`src/rtl/panda_pkg.sv`:
```
// Shared types for the panda core memory subsystem.
// Requester ids used by the RAM arbiter.
package panda_pkg;

  localparam int unsigned RamReqNum = 2;

  typedef enum logic {
    ReqIf,
    ReqLs
  } ram_req_id_e;

endpackage

```
`src/rtl/panda_rr_arbiter2.sv`:
```
// Two-way round-robin arbiter with a registered last-grant bit.
// Bit 0 is fetch, bit 1 is load/store.
module panda_rr_arbiter2
  import panda_pkg::*;
(
  input  logic                 clk_i,
  input  logic                 rst_ni,
  input  logic [RamReqNum-1:0] req_i,
  output logic [RamReqNum-1:0] gnt_o
);

  ram_req_id_e last_q;
  ram_req_id_e last_d;
  logic [RamReqNum-1:0] req;

  // No grant may leak out while reset is held.
  assign req = req_i & {RamReqNum{rst_ni}};

  always_comb begin
    gnt_o  = '0;
    last_d = last_q;
    unique case (req)
      2'b11: begin
        if (last_q == ReqIf) gnt_o = 2'b10;
        else                 gnt_o = 2'b01;
      end
      2'b10:   gnt_o = 2'b10;
      2'b01:   gnt_o = 2'b01;
      default: gnt_o = '0;
    endcase
    if (gnt_o[1])      last_d = ReqLs;
    else if (gnt_o[0]) last_d = ReqIf;
  end

  always_ff @(posedge clk_i or negedge rst_ni) begin
    if (!rst_ni) last_q <= ReqIf;
    else         last_q <= last_d;
  end

endmodule

```
`src/rtl/panda_ram_arbiter.sv`:
```
// Shares one single-port RAM between fetch and load/store.
// Responses are routed back to the issuing port in grant order.
module panda_ram_arbiter
  import panda_pkg::*;
#(
  parameter int unsigned DataWidth    = 32,
  parameter int unsigned Depth        = 32,
  parameter bit          RamOutputReg = 1'b1,
  localparam int unsigned AW = $clog2(Depth),
  localparam int unsigned BW = DataWidth / 8
) (
  input  logic                 clk_i,
  input  logic                 rst_ni,
  input  logic                 if_req_i,
  input  logic [AW-1:0]        if_addr_i,
  output logic                 if_gnt_o,
  output logic                 if_rvalid_o,
  output logic [DataWidth-1:0] if_rdata_o,
  input  logic                 ls_req_i,
  input  logic [BW-1:0]        ls_we_i,
  input  logic [AW-1:0]        ls_addr_i,
  input  logic [DataWidth-1:0] ls_wdata_i,
  output logic                 ls_gnt_o,
  output logic                 ls_rvalid_o,
  output logic [DataWidth-1:0] ls_rdata_o,
  output logic                 ram_ce_o,
  output logic [BW-1:0]        ram_we_o,
  output logic [AW-1:0]        ram_addr_o,
  output logic [DataWidth-1:0] ram_wdata_o,
  input  logic [DataWidth-1:0] ram_rdata_i
);

  localparam int unsigned Lat = RamOutputReg ? 2 : 1;

  logic [RamReqNum-1:0] req;
  logic [RamReqNum-1:0] gnt;
  ram_req_id_e          gnt_id;

  assign req = {ls_req_i, if_req_i};

  panda_rr_arbiter2 u_rr (
    .clk_i  (clk_i),
    .rst_ni (rst_ni),
    .req_i  (req),
    .gnt_o  (gnt)
  );

  assign if_gnt_o    = gnt[0];
  assign ls_gnt_o    = gnt[1];
  assign gnt_id      = gnt[1] ? ReqLs : ReqIf;
  assign ram_ce_o    = |gnt;
  assign ram_we_o    = gnt[1] ? ls_we_i : '0;
  assign ram_addr_o  = gnt[1] ? ls_addr_i : if_addr_i;
  assign ram_wdata_o = ls_wdata_i;

  logic [Lat-1:0]       vld_q;
  ram_req_id_e          id_q [Lat];
  logic                 sample;
  logic [DataWidth-1:0] rdata_q;

  always_ff @(posedge clk_i or negedge rst_ni) begin
    if (!rst_ni) begin
      vld_q <= '0;
      for (int i = 0; i < Lat; i++) id_q[i] <= ReqIf;
    end else begin
      vld_q[0] <= ram_ce_o;
      id_q[0]  <= gnt_id;
      for (int i = 1; i < Lat; i++) begin
        vld_q[i] <= vld_q[i-1];
        id_q[i]  <= id_q[i-1];
      end
    end
  end

  // Capture RAM data in the cycle it is valid at the RAM pins.
  assign sample = RamOutputReg ? vld_q[0] : ram_ce_o;

  always_ff @(posedge clk_i or negedge rst_ni) begin
    if (!rst_ni)     rdata_q <= '0;
    else if (sample) rdata_q <= ram_rdata_i;
  end

  assign if_rvalid_o = vld_q[Lat-1] && (id_q[Lat-1] == ReqIf);
  assign ls_rvalid_o = vld_q[Lat-1] && (id_q[Lat-1] == ReqLs);
  assign if_rdata_o  = rdata_q;
  assign ls_rdata_o  = rdata_q;

endmodule

```
`config.mk`:
```
export PLATFORM = ihp-sg13g2
export DESIGN_NAME = panda_ram_arbiter
export DESIGN_NICKNAME = d
export VERILOG_FILES = /design/src/rtl/panda_pkg.sv /design/src/rtl/panda_rr_arbiter2.sv /design/src/rtl/panda_ram_arbiter.sv
export SDC_FILE = /design/constraint.sdc
export NUM_CORES = 1
export LEC_CHECK = 0
export ABC_CLOCK_PERIOD_IN_PS = 1090
export BUFFER_PORTS_ARGS = -buffer_cell sg13g2_buf_2
export CAP_MARGIN = 15
export CORE_MARGIN = 25
export CORE_UTILIZATION = 42
export DETAILED_ROUTE_END_ITERATION = 12
export GPL_TIMING_DRIVEN = 0
export PLACE_DENSITY = 0.88
export SETUP_SLACK_MARGIN = 0.05
export SKIP_CTS_REPAIR_TIMING = 1
export SYNTH_ARGS = -nofsm -noshare
export SYNTH_HDL_FRONTEND = slang
export SYNTH_HIERARCHICAL = 1
export SYNTH_SLANG_ARGS = --single-unit
```
`constraint.sdc`:
```
create_clock -name clk_i -period 1.09 [get_ports clk_i]
set_input_delay 0.0545 -clock clk_i [delete_from_list [all_inputs] [get_ports clk_i]]
set_output_delay 0.0545 -clock clk_i [all_outputs]
set_load 0.02 [all_outputs]
```
==> results.ini, run 1 <==
[synthesis]
ys_ff_latch = 37
syn_area_mm2 = 0.00329
synth_ff_type = dfrbpq_1
yosys.area.top_type = dfrbpq_1
synth.area.top_cells = dfrbpq_1 (55%), mux2_1 (20%), buf_1 (14%), buf_16 (5.5%), and2_1 (1.9%)
yosysSeqAreaShare_pct = 55.2
yosysMostFrequentCell = buf_1
synth_top_area_share_pct = 55.2
yosys_warnings = 4
syn_inst = 158
syn_avg_cell_area_um2 = 20.8
synth_common_cells = buf_1 (65), dfrbpq_1 (37), mux2_1 (36), and2_1 (7), buf_16 (4)
syn-num-nets = 240
synth_cell_types = 12

[floorplan]
tap_cells = 0
chipWidth_um = 138
ios = 192
fp.dieArea_mm2 = 0.0192
die_h_um = 138
start_util_pct = 43.0
num_rows = 23
core_area_mm2 = 0.00764

[placed_design]
place.gp.congestion = 0.644
port_buffers = 159
dp_hpwl_mm = 9.30

[worst_setup_path]
startpoint = u_rr/last_q
r2r_start = vld_q[0]
crit_path_start_kind = flip-flop
path_class = reg -> out
endpoint = ram_addr_o[0]
endpoint_kind = output pin
crit_fanout = 8
reg2reg_slack_ns = 0.15
rr_endpoint = if_rdata_o[7]
reg2regPathDepth = 4
worst_ep_arrival_time_ns = 0.91
required_ns = 1.04

[global_routing]
grt_max_degree = 9
grt_pass1_wl_mm = 14.4
track_usage_pct = 7.32
grt_pass1_vias = 1617
globalRouteOverflowTotal = 0
antenna_found_initial = 0

[sta]
post-route-period-util_pct = 88.9
slew-limit-headroom_pct = 91.0
setup_viol = 0
hold_viol_final = 0
rsz0062_at_grt = false
fin_crit_ns = 0.969
drv_fanout = 0
max_freq_mhz = 1030
finalClockSkew_ns = 0.00124
finalMaxSlewViolations = 0
tightest_slew_ns = 0.226
finalSetupTns_ns = 0

[detailed_routing]
antenna_left = 0
drt_iter0_drc = 55
drc = 0
wirelength_mm = 10.6
routedWlPerCell_um = 31.1
via_per_inst = 4.33
num_vias = 1481
drtPass1Iterations = 4

[clock_tree]
root_buffer = buf_4
clk_pin_slew_ns = 0.04
cts_sinks = 37
cts_inserted_buffers = 9
cts_tree = done
clock_latency_ns = 0.22
ctsHtreeMaxLevel = 3
cts_buffer_depth = 2

[finish]
area_growth_pct = 53.7
layout-drive-gt1-share_pct = 52.3
nNetsFinal = 423
fillCellCount = 361
post-route-util_pct = 66.1
diodes = 0

[status]
outcome = finished, final reports clean

[power]
p_leak_uw = 0.210
p_per_area_mw_per_mm2 = 803
irDropWorstVdd_uv = 4840

[flow_run]
drv_cap = 0

[worst_hold_path]
hold_path.class = in -> reg

per-stage QoR:
stage | std cells | worst slack [ns] | total power [µW] | cell area (µm²) | hold WS, ns
after floorplan | 158 | 0.269 | 2890 | 3290 | 0.152
after global placement | 317 | -0.196 | 3420 | 4730 | 0.187
after detailed placement | 327 | -0.330 | 3460 | 4800 | 0.187
after CTS | 339 | -0.333 | 4090 | 4950 | 0.00950
after global routing | 342 | 0.0575 | 4240 | 5050 | 0.00197
final | 342 | 0.121 | 4050 | 5050 | 0.0203
cell usage in the layout (no fill, tap or decap):
master           n
buf_2          158
mux2_1          36
dfrbpq_2         1
and2_1           6
dfrbpq_1        36
dlygate4sd3_1    4
or2_1            1
nor2b_1          1
a21oi_1          1
inv_2            1
buf_16           4
inv_1            3
and2_2           1
buf_8            3
buf_4            9
buf_1           73
nand2_1          2
mux2_2           2
registers in the layout, summed over array words and instances, names as in the netlist:
signal,cells
vld_q,2
u_rr/last_q,1
id_q,2
if_rdata_o,32
final cells by class:
cell class / instances / area, µm² / share of cell area, %
Sequential cell: 37 / 1810 / 35.9
Timing Repair Buffer: 174 / 1630 / 32.4
Multi-Input combinational cell: 50 / 800 / 15.8
Buffer: 68 / 646 / 12.8
Clock buffer: 9 / 131 / 2.59
Clock inverter: 3 / 16.3 / 0.323
Inverter: 1 / 7.26 / 0.144
worst max-delay path, stage by stage, from the launching register on:
cell and delay [ns]:
dfrbpq_2 0.19, nand2_1 0.04, and2_2 0.12, buf_8 0.09
mux2_1 0.15, buf_2 0.10
routing by layer:
| metal | routed length [µm] | share of wire [%] | GRT usage (%) |
|---|---|---|---|
| Metal5 | 0 | 0 | 0 |
| Metal4 | 36 | 0.34 | 0 |
| Metal3 | 5010 | 47 | 12.2 |
| Metal2 | 5580 | 53 | 17.7 |
worst min-delay path by stage:
stage / start / endpoint / slack [ns] / depth (start not counted)
after floorplan: rst_ni / id_q[0] / 0.15 / 0
after global placement: id_q[1] / id_q[0] / 0.19 / 0
after detailed placement: id_q[1] / id_q[0] / 0.19 / 0
after CTS: ram_rdata_i[4] / if_rdata_o[4] / 0.01 / 2
after global routing: ram_rdata_i[15] / if_rdata_o[15] / 0.002 / 2
final: ram_rdata_i[22] / if_rdata_o[22] / 0.02 / 2
kinds of logic (layout without fill, tap and decap cells):
logic type / count (synthesis) / after routing / synth area share (%)
buffers and inverters: 71 / 255 / 20.5
AO/OA/AOI/OAI: 1 / 1 / 0.276
AND/OR/NAND/NOR: 11 / 11 / 2.93
flip-flops: 37 / 37 / 55.2
multiplexers: 38 / 38 / 21.1
report_power, final:
part	internal (µW)	switching [µW]	total (µW)
logic	618	614	1230
clock network	310	302	612
registers	2110	103	2210
(Power assumes the default switching activity.)
==> inputs of run 2 (changes only) <==
--- a/config.mk
+++ b/config.mk
@@ -8,11 +8,14 @@
 export ABC_CLOCK_PERIOD_IN_PS = 1090
 export BUFFER_PORTS_ARGS = -buffer_cell sg13g2_buf_2
 export CAP_MARGIN = 15
+export CELL_PAD_IN_SITES_DETAIL_PLACEMENT = 0
+export CELL_PAD_IN_SITES_GLOBAL_PLACEMENT = 1
 export CORE_MARGIN = 25
-export CORE_UTILIZATION = 42
+export CORE_UTILIZATION = 30
 export DETAILED_ROUTE_END_ITERATION = 12
+export GPL_ROUTABILITY_DRIVEN = 0
 export GPL_TIMING_DRIVEN = 0
-export PLACE_DENSITY = 0.88
+export PLACE_DENSITY_LB_ADDON = 0.1
 export SETUP_SLACK_MARGIN = 0.05
 export SKIP_CTS_REPAIR_TIMING = 1
 export SYNTH_ARGS = -nofsm -noshare
==> results.ini, run 2 (same netlist as run 1, synthesis figures left out) <==
[global_routing]
grt_pass1_wl_mm = 14.4  ; about the same
grt_pass1_vias = 1765  ; was 1617
grt_max_degree = 9  ; unchanged
antenna_found_initial = 0  ; unchanged
track_usage_pct = 5.92  ; was 7.32%
globalRouteOverflowTotal = 0  ; unchanged

[status]
outcome = finished, final reports clean  ; unchanged

[sta]
post-route-period-util_pct = 92.8  ; was 88.9%
setup_viol = 0  ; unchanged
fin_crit_ns = 1.01  ; was 0.969 ns
hold_viol_final = 0  ; unchanged
max_freq_mhz = 989  ; was 1030 MHz
finalClockSkew_ns = 0.00410  ; was 0.00124 ns
hold_slack_ns = 0.0138  ; was 0.0203 ns
slew-limit-headroom_pct = 90.4  ; was 91.0%
finalMaxSlewViolations = 0  ; unchanged
drv_fanout = 0  ; unchanged
worst_slack_ns = 0.0787  ; was 0.121 ns
rsz0062_at_grt = true  ; was false
tightest_slew_ns = 0.241  ; was 0.226 ns

[clock_tree]
root_buffer = buf_4  ; unchanged
ctsHtreeMaxLevel = 3  ; unchanged
cts_inserted_buffers = 9  ; unchanged
cts_tree = done  ; unchanged
clock_latency_ns = 0.23  ; was 0.22 ns
clk_pin_slew_ns = 0.04  ; about the same
cts_sinks = 37  ; unchanged
cts_buffer_depth = 2  ; unchanged

[worst_setup_path]
startpoint = u_rr/last_q  ; unchanged
crit_path_start_kind = flip-flop  ; unchanged
required_ns = 1.04  ; about the same
endpoint_kind = output pin  ; unchanged
reg2regPathDepth = 4  ; unchanged
worst_ep_arrival_time_ns = 0.96  ; was 0.91 ns
crit_fanout = 8  ; unchanged
r2r_start = vld_q[0]  ; unchanged
path_class = reg -> out  ; unchanged

[floorplan]
die_h_um = 155  ; was 138 µm
fp.dieArea_mm2 = 0.0239  ; was 0.0192 mm²
chipWidth_um = 155  ; was 138 µm
tap_cells = 0  ; unchanged
start_util_pct = 30.9  ; was 43.0%
core_area_mm2 = 0.0106  ; was 0.00764 mm²
ios = 192  ; unchanged
num_rows = 27  ; was 23

[finish]
final_common_cell = buf_2  ; unchanged
area_growth_pct = 64.3  ; was 53.7%
fillCellCount = 608  ; was 361
layout-drive-gt1-share_pct = 50.4  ; was 52.3%
diodes = 0  ; unchanged
post-route-util_pct = 50.8  ; was 66.1%
layout_common_cells = buf_2 (156), buf_1 (72), mux2_1 (36), dfrbpq_1 (36), dlygate4sd3_1 (21)  ; was buf_2 (158), buf_1 (73), mux2_1 (36), dfrbpq_1 (36), buf_4 (9)
largest_register_ffs = 32  ; unchanged
nNetsFinal = 440  ; was 423

[placed_design]
post-place-ws_ns = -0.334  ; was -0.330 ns
dp_hpwl_mm = 9.33  ; was 9.30 mm
port_buffers = 159  ; unchanged

[detailed_routing]
num_vias = 1606  ; was 1481
wirelength_mm = 10.8  ; was 10.6 mm
via_per_inst = 4.47  ; was 4.33
drtPass1Iterations = 3  ; was 4
routedWlPerCell_um = 30.0  ; was 31.1 µm
antenna_left = 0  ; unchanged
drt_iter0_drc = 56  ; was 55
drc = 0  ; unchanged

[power]
p_per_area_mw_per_mm2 = 762  ; was 803 mW/mm²
irDropWorstVdd_uv = 6160  ; was 4840 µV
p_leak_uw = 0.376  ; was 0.210 µW
power_uw = 4110  ; was 4050 µW

[worst_hold_path]
hold_path.class = in -> reg  ; unchanged
hp-start = ram_rdata_i[30]  ; was ram_rdata_i[22]
min_path_cells = 2  ; unchanged

[flow_run]
drv_cap = 0  ; unchanged

run 2: where the power goes:
group / internal, µW / switching [µW] / total (µW)
clock network: 310 / 307 / 617
registers: 2110 / 100 / 2210
logic: 668 / 620 / 1290
run 2: area by class of cell:
class	count	area (µm²)	share of cell area [%]
Buffer	69	670	12.4
Timing Repair Buffer	190	1960	36.2
Inverter	1	7.26	0.134
Clock inverter	3	16.3	0.303
Sequential cell	37	1810	33.6
Clock buffer	9	131	2.42
Multi-Input combinational cell	50	804	14.9
run 2: worst paths after layout:
path / end / slack (ns)
setup / recovery: ram_addr_o[1] / 0.08
hold / removal: if_rdata_o[30] / 0.01
setup reg to reg: if_rdata_o[23] / 0.16
hold reg to reg: id_q[0] / 0.20
max in group asynchronous: if_rdata_o[18] / 0.51
min in group asynchronous: u_rr/last_q / 0.05
run 2: metal layers:
metal   vias to the layer above  share of wire [%]  wire (µm)  GRT usage, %
Metal1                      885                  -          -             -
Metal5                        -                  0          0             0
Metal2                      721                 48       5180          12.5
Metal3                        0                 52       5570          11.2
Metal4                        0                  0          0             0
run 2: critical path, stage by stage (launching register included):
cell and delay [ns]:
dfrbpq_2 0.19, nand2_2 0.03, and2_2 0.11, buf_8 0.08, buf_16 0.07, mux2_1 0.16, buf_8 0.09
run 2: stage by stage:
stage,setup TNS (ns),cells,instance area (µm²)
floorplan,0,158,3290
global placement,-1.85,317,4730
detailed placement,-2.75,327,4800
CTS,-2.58,339,4950
global route,0,359,5400
finish,0,359,5400
==> inputs of run 3 (changes only) <==
--- a/config.mk
+++ b/config.mk
@@ -15,7 +15,7 @@
 export DETAILED_ROUTE_END_ITERATION = 12
 export GPL_ROUTABILITY_DRIVEN = 0
 export GPL_TIMING_DRIVEN = 0
-export PLACE_DENSITY_LB_ADDON = 0.1
+export PLACE_DENSITY = 0.89
 export SETUP_SLACK_MARGIN = 0.05
 export SKIP_CTS_REPAIR_TIMING = 1
 export SYNTH_ARGS = -nofsm -noshare
==> results.ini, run 3 (same netlist as run 1, synthesis figures left out) <==
[clock_tree]
cts_buffer_depth = 2  ; unchanged
ctsHtreeMaxLevel = 3  ; unchanged
cts_tree = done  ; unchanged
clock_latency_ns = 0.22  ; was 0.23 ns
cts_sinks = 37  ; unchanged
cts_inserted_buffers = 9  ; unchanged
clk_pin_slew_ns = 0.04  ; about the same
root_buffer = buf_4  ; unchanged

[detailed_routing]
drc = 0  ; unchanged
metal4_length_um = 38  ; was 0 µm
drtPass1Iterations = 4  ; was 3
drt_iter0_drc = 22  ; was 56
num_vias = 1495  ; was 1606
wirelength_mm = 10.8  ; about the same
via_per_inst = 4.37  ; was 4.47
metal3WireLength_mm = 5.08  ; was 5.57 mm
wl_metal2_mm = 5.67  ; was 5.18 mm
antenna_left = 0  ; unchanged
routedWlPerCell_um = 31.5  ; was 30.0 µm

[worst_setup_path]
crit_path_start_kind = flip-flop  ; unchanged
critPathBufInv = 2  ; was 3
path_class = reg -> out  ; unchanged
worst_ep_arrival_time_ns = 0.94  ; was 0.96 ns
crit_fanout = 8  ; unchanged
path_cells = nand2_2 > and2_2 > buf_8 > mux2_1 > buf_8  ; was nand2_2 > and2_2 > buf_8 > buf_16 > mux2_1 > buf_8
worst_path_max_delay_cell = dfrbpq_2  ; unchanged
r2r_start = vld_q[0]  ; unchanged
required_ns = 1.04  ; about the same
reg2reg_slack_ns = 0.15  ; was 0.16 ns
crit_family = flip-flops  ; was buffers and inverters
slowest_delay_ns = 0.19  ; about the same
path_common_cell = buf_8  ; unchanged
endpoint_kind = output pin  ; unchanged
startpoint = u_rr/last_q  ; unchanged

[flow_run]
drv_cap = 0  ; unchanged

[sta]
slew-limit-headroom_pct = 90.3  ; was 90.4%
tightest_slew_ns = 0.243  ; was 0.241 ns
finalClockSkew_ns = 0.00419  ; was 0.00410 ns
rsz0062_at_grt = true  ; unchanged
setup_viol = 0  ; unchanged
post-route-period-util_pct = 91.2  ; was 92.8%
worst_slack_ns = 0.0962  ; was 0.0787 ns
drv_fanout = 0  ; unchanged
finalMaxSlewViolations = 0  ; unchanged
hold_viol_final = 0  ; unchanged
fin_crit_ns = 0.994  ; was 1.01 ns
finalSetupTns_ns = 0  ; unchanged
max_freq_mhz = 1010  ; was 989 MHz

[floorplan]
fp.dieArea_mm2 = 0.0239  ; unchanged
start_util_pct = 30.9  ; unchanged
num_rows = 27  ; unchanged
tap_cells = 0  ; unchanged
chipWidth_um = 155  ; unchanged
die_h_um = 155  ; unchanged
ios = 192  ; unchanged
core_area_mm2 = 0.0106  ; unchanged

[worst_hold_path]
hold_path.class = in -> reg  ; unchanged
hp-start = ram_rdata_i[23]  ; was ram_rdata_i[30]

[global_routing]
globalRouteOverflowTotal = 0  ; unchanged
grt_pass1_wl_mm = 14.5  ; was 14.4 mm
grt_pass1_vias = 1658  ; was 1765
grt_max_degree = 9  ; unchanged
track_usage_pct = 5.88  ; was 5.92%
antenna_found_initial = 0  ; unchanged

[placed_design]
post-place-ws_ns = -0.339  ; was -0.334 ns
numPlacedInstances = 328  ; was 327
dp_hpwl_mm = 9.62  ; was 9.33 mm
port_buffers = 159  ; unchanged

[status]
outcome = finished, final reports clean  ; unchanged

[finish]
layout-drive-gt1-share_pct = 52.6  ; was 50.4%
post-route-util_pct = 47.4  ; was 50.8%
diodes = 0  ; unchanged
final_common_cell = buf_2  ; unchanged
layout_common_cells = buf_2 (158), buf_1 (75), mux2_1 (36), dfrbpq_1 (36), buf_4 (9)  ; was buf_2 (156), buf_1 (72), mux2_1 (36), dfrbpq_1 (36), dlygate4sd3_1 (21)
final_cells = 342  ; was 359
largest_register_ffs = 32  ; unchanged
area_growth_pct = 53.2  ; was 64.3%
nNetsFinal = 423  ; was 440

[power]
p_per_area_mw_per_mm2 = 808  ; was 762 mW/mm²
irDropWorstVdd_uv = 7210  ; was 6160 µV
p_leak_uw = 0.386  ; was 0.376 µW
power_uw = 4070  ; was 4110 µW

[run 3: cell count changes in the layout (fill, tap and decap cells not counted)]
cell / delta
dlygate4sd3_1: -19
buf_8: -2
buf_1: +3
buf_2: +2
buf_16: -1
[run 3: power by group]
part / switching [µW] / internal, µW
Combinational: 619 / 617
Clock: 313 / 311
Sequential: 102 / 2110
Total: 1030 / 3030
[run 3: metrics by stage]
step	instance area [µm²]	hold WS, ns
CTS	4960	0.00664
detailed placement	4810	0.186
floorplan	3290	0.152
global route	5030	0.00219
global placement	4730	0.186
finish	5030	0.0176
[run 3: path summary, 6_finish.rpt]
kind | endpoint | cells after the start
worst min-delay path | if_rdata_o[23] | 2
worst max register to register | if_rdata_o[25] | 4
worst max-delay path | ram_addr_o[0] | 5
worst min register to register | id_q[0] | 0
max in group asynchronous | if_rdata_o[18] | 3
min in group asynchronous | if_rdata_o[5] | 1
[run 3: area by class of cell]
type / instances / area (µm²)
fillers: 646 / 5600
clock buffers: 9 / 131
plain buffers: 68 / 646
flip-flops and latches: 37 / 1810
repair buffers: 174 / 1620
inverters: 1 / 7.26
clock inverters: 3 / 16.3
multi-input cells: 50 / 804
[run 3: per-layer routing]
metal	vias up	global-route usage [%]	share of wire, %
Metal2	640	14.0	53
Metal1	849	-	-
Metal4	0	0	0.35
Metal3	6	9.98	47
Metal5	-	0	0
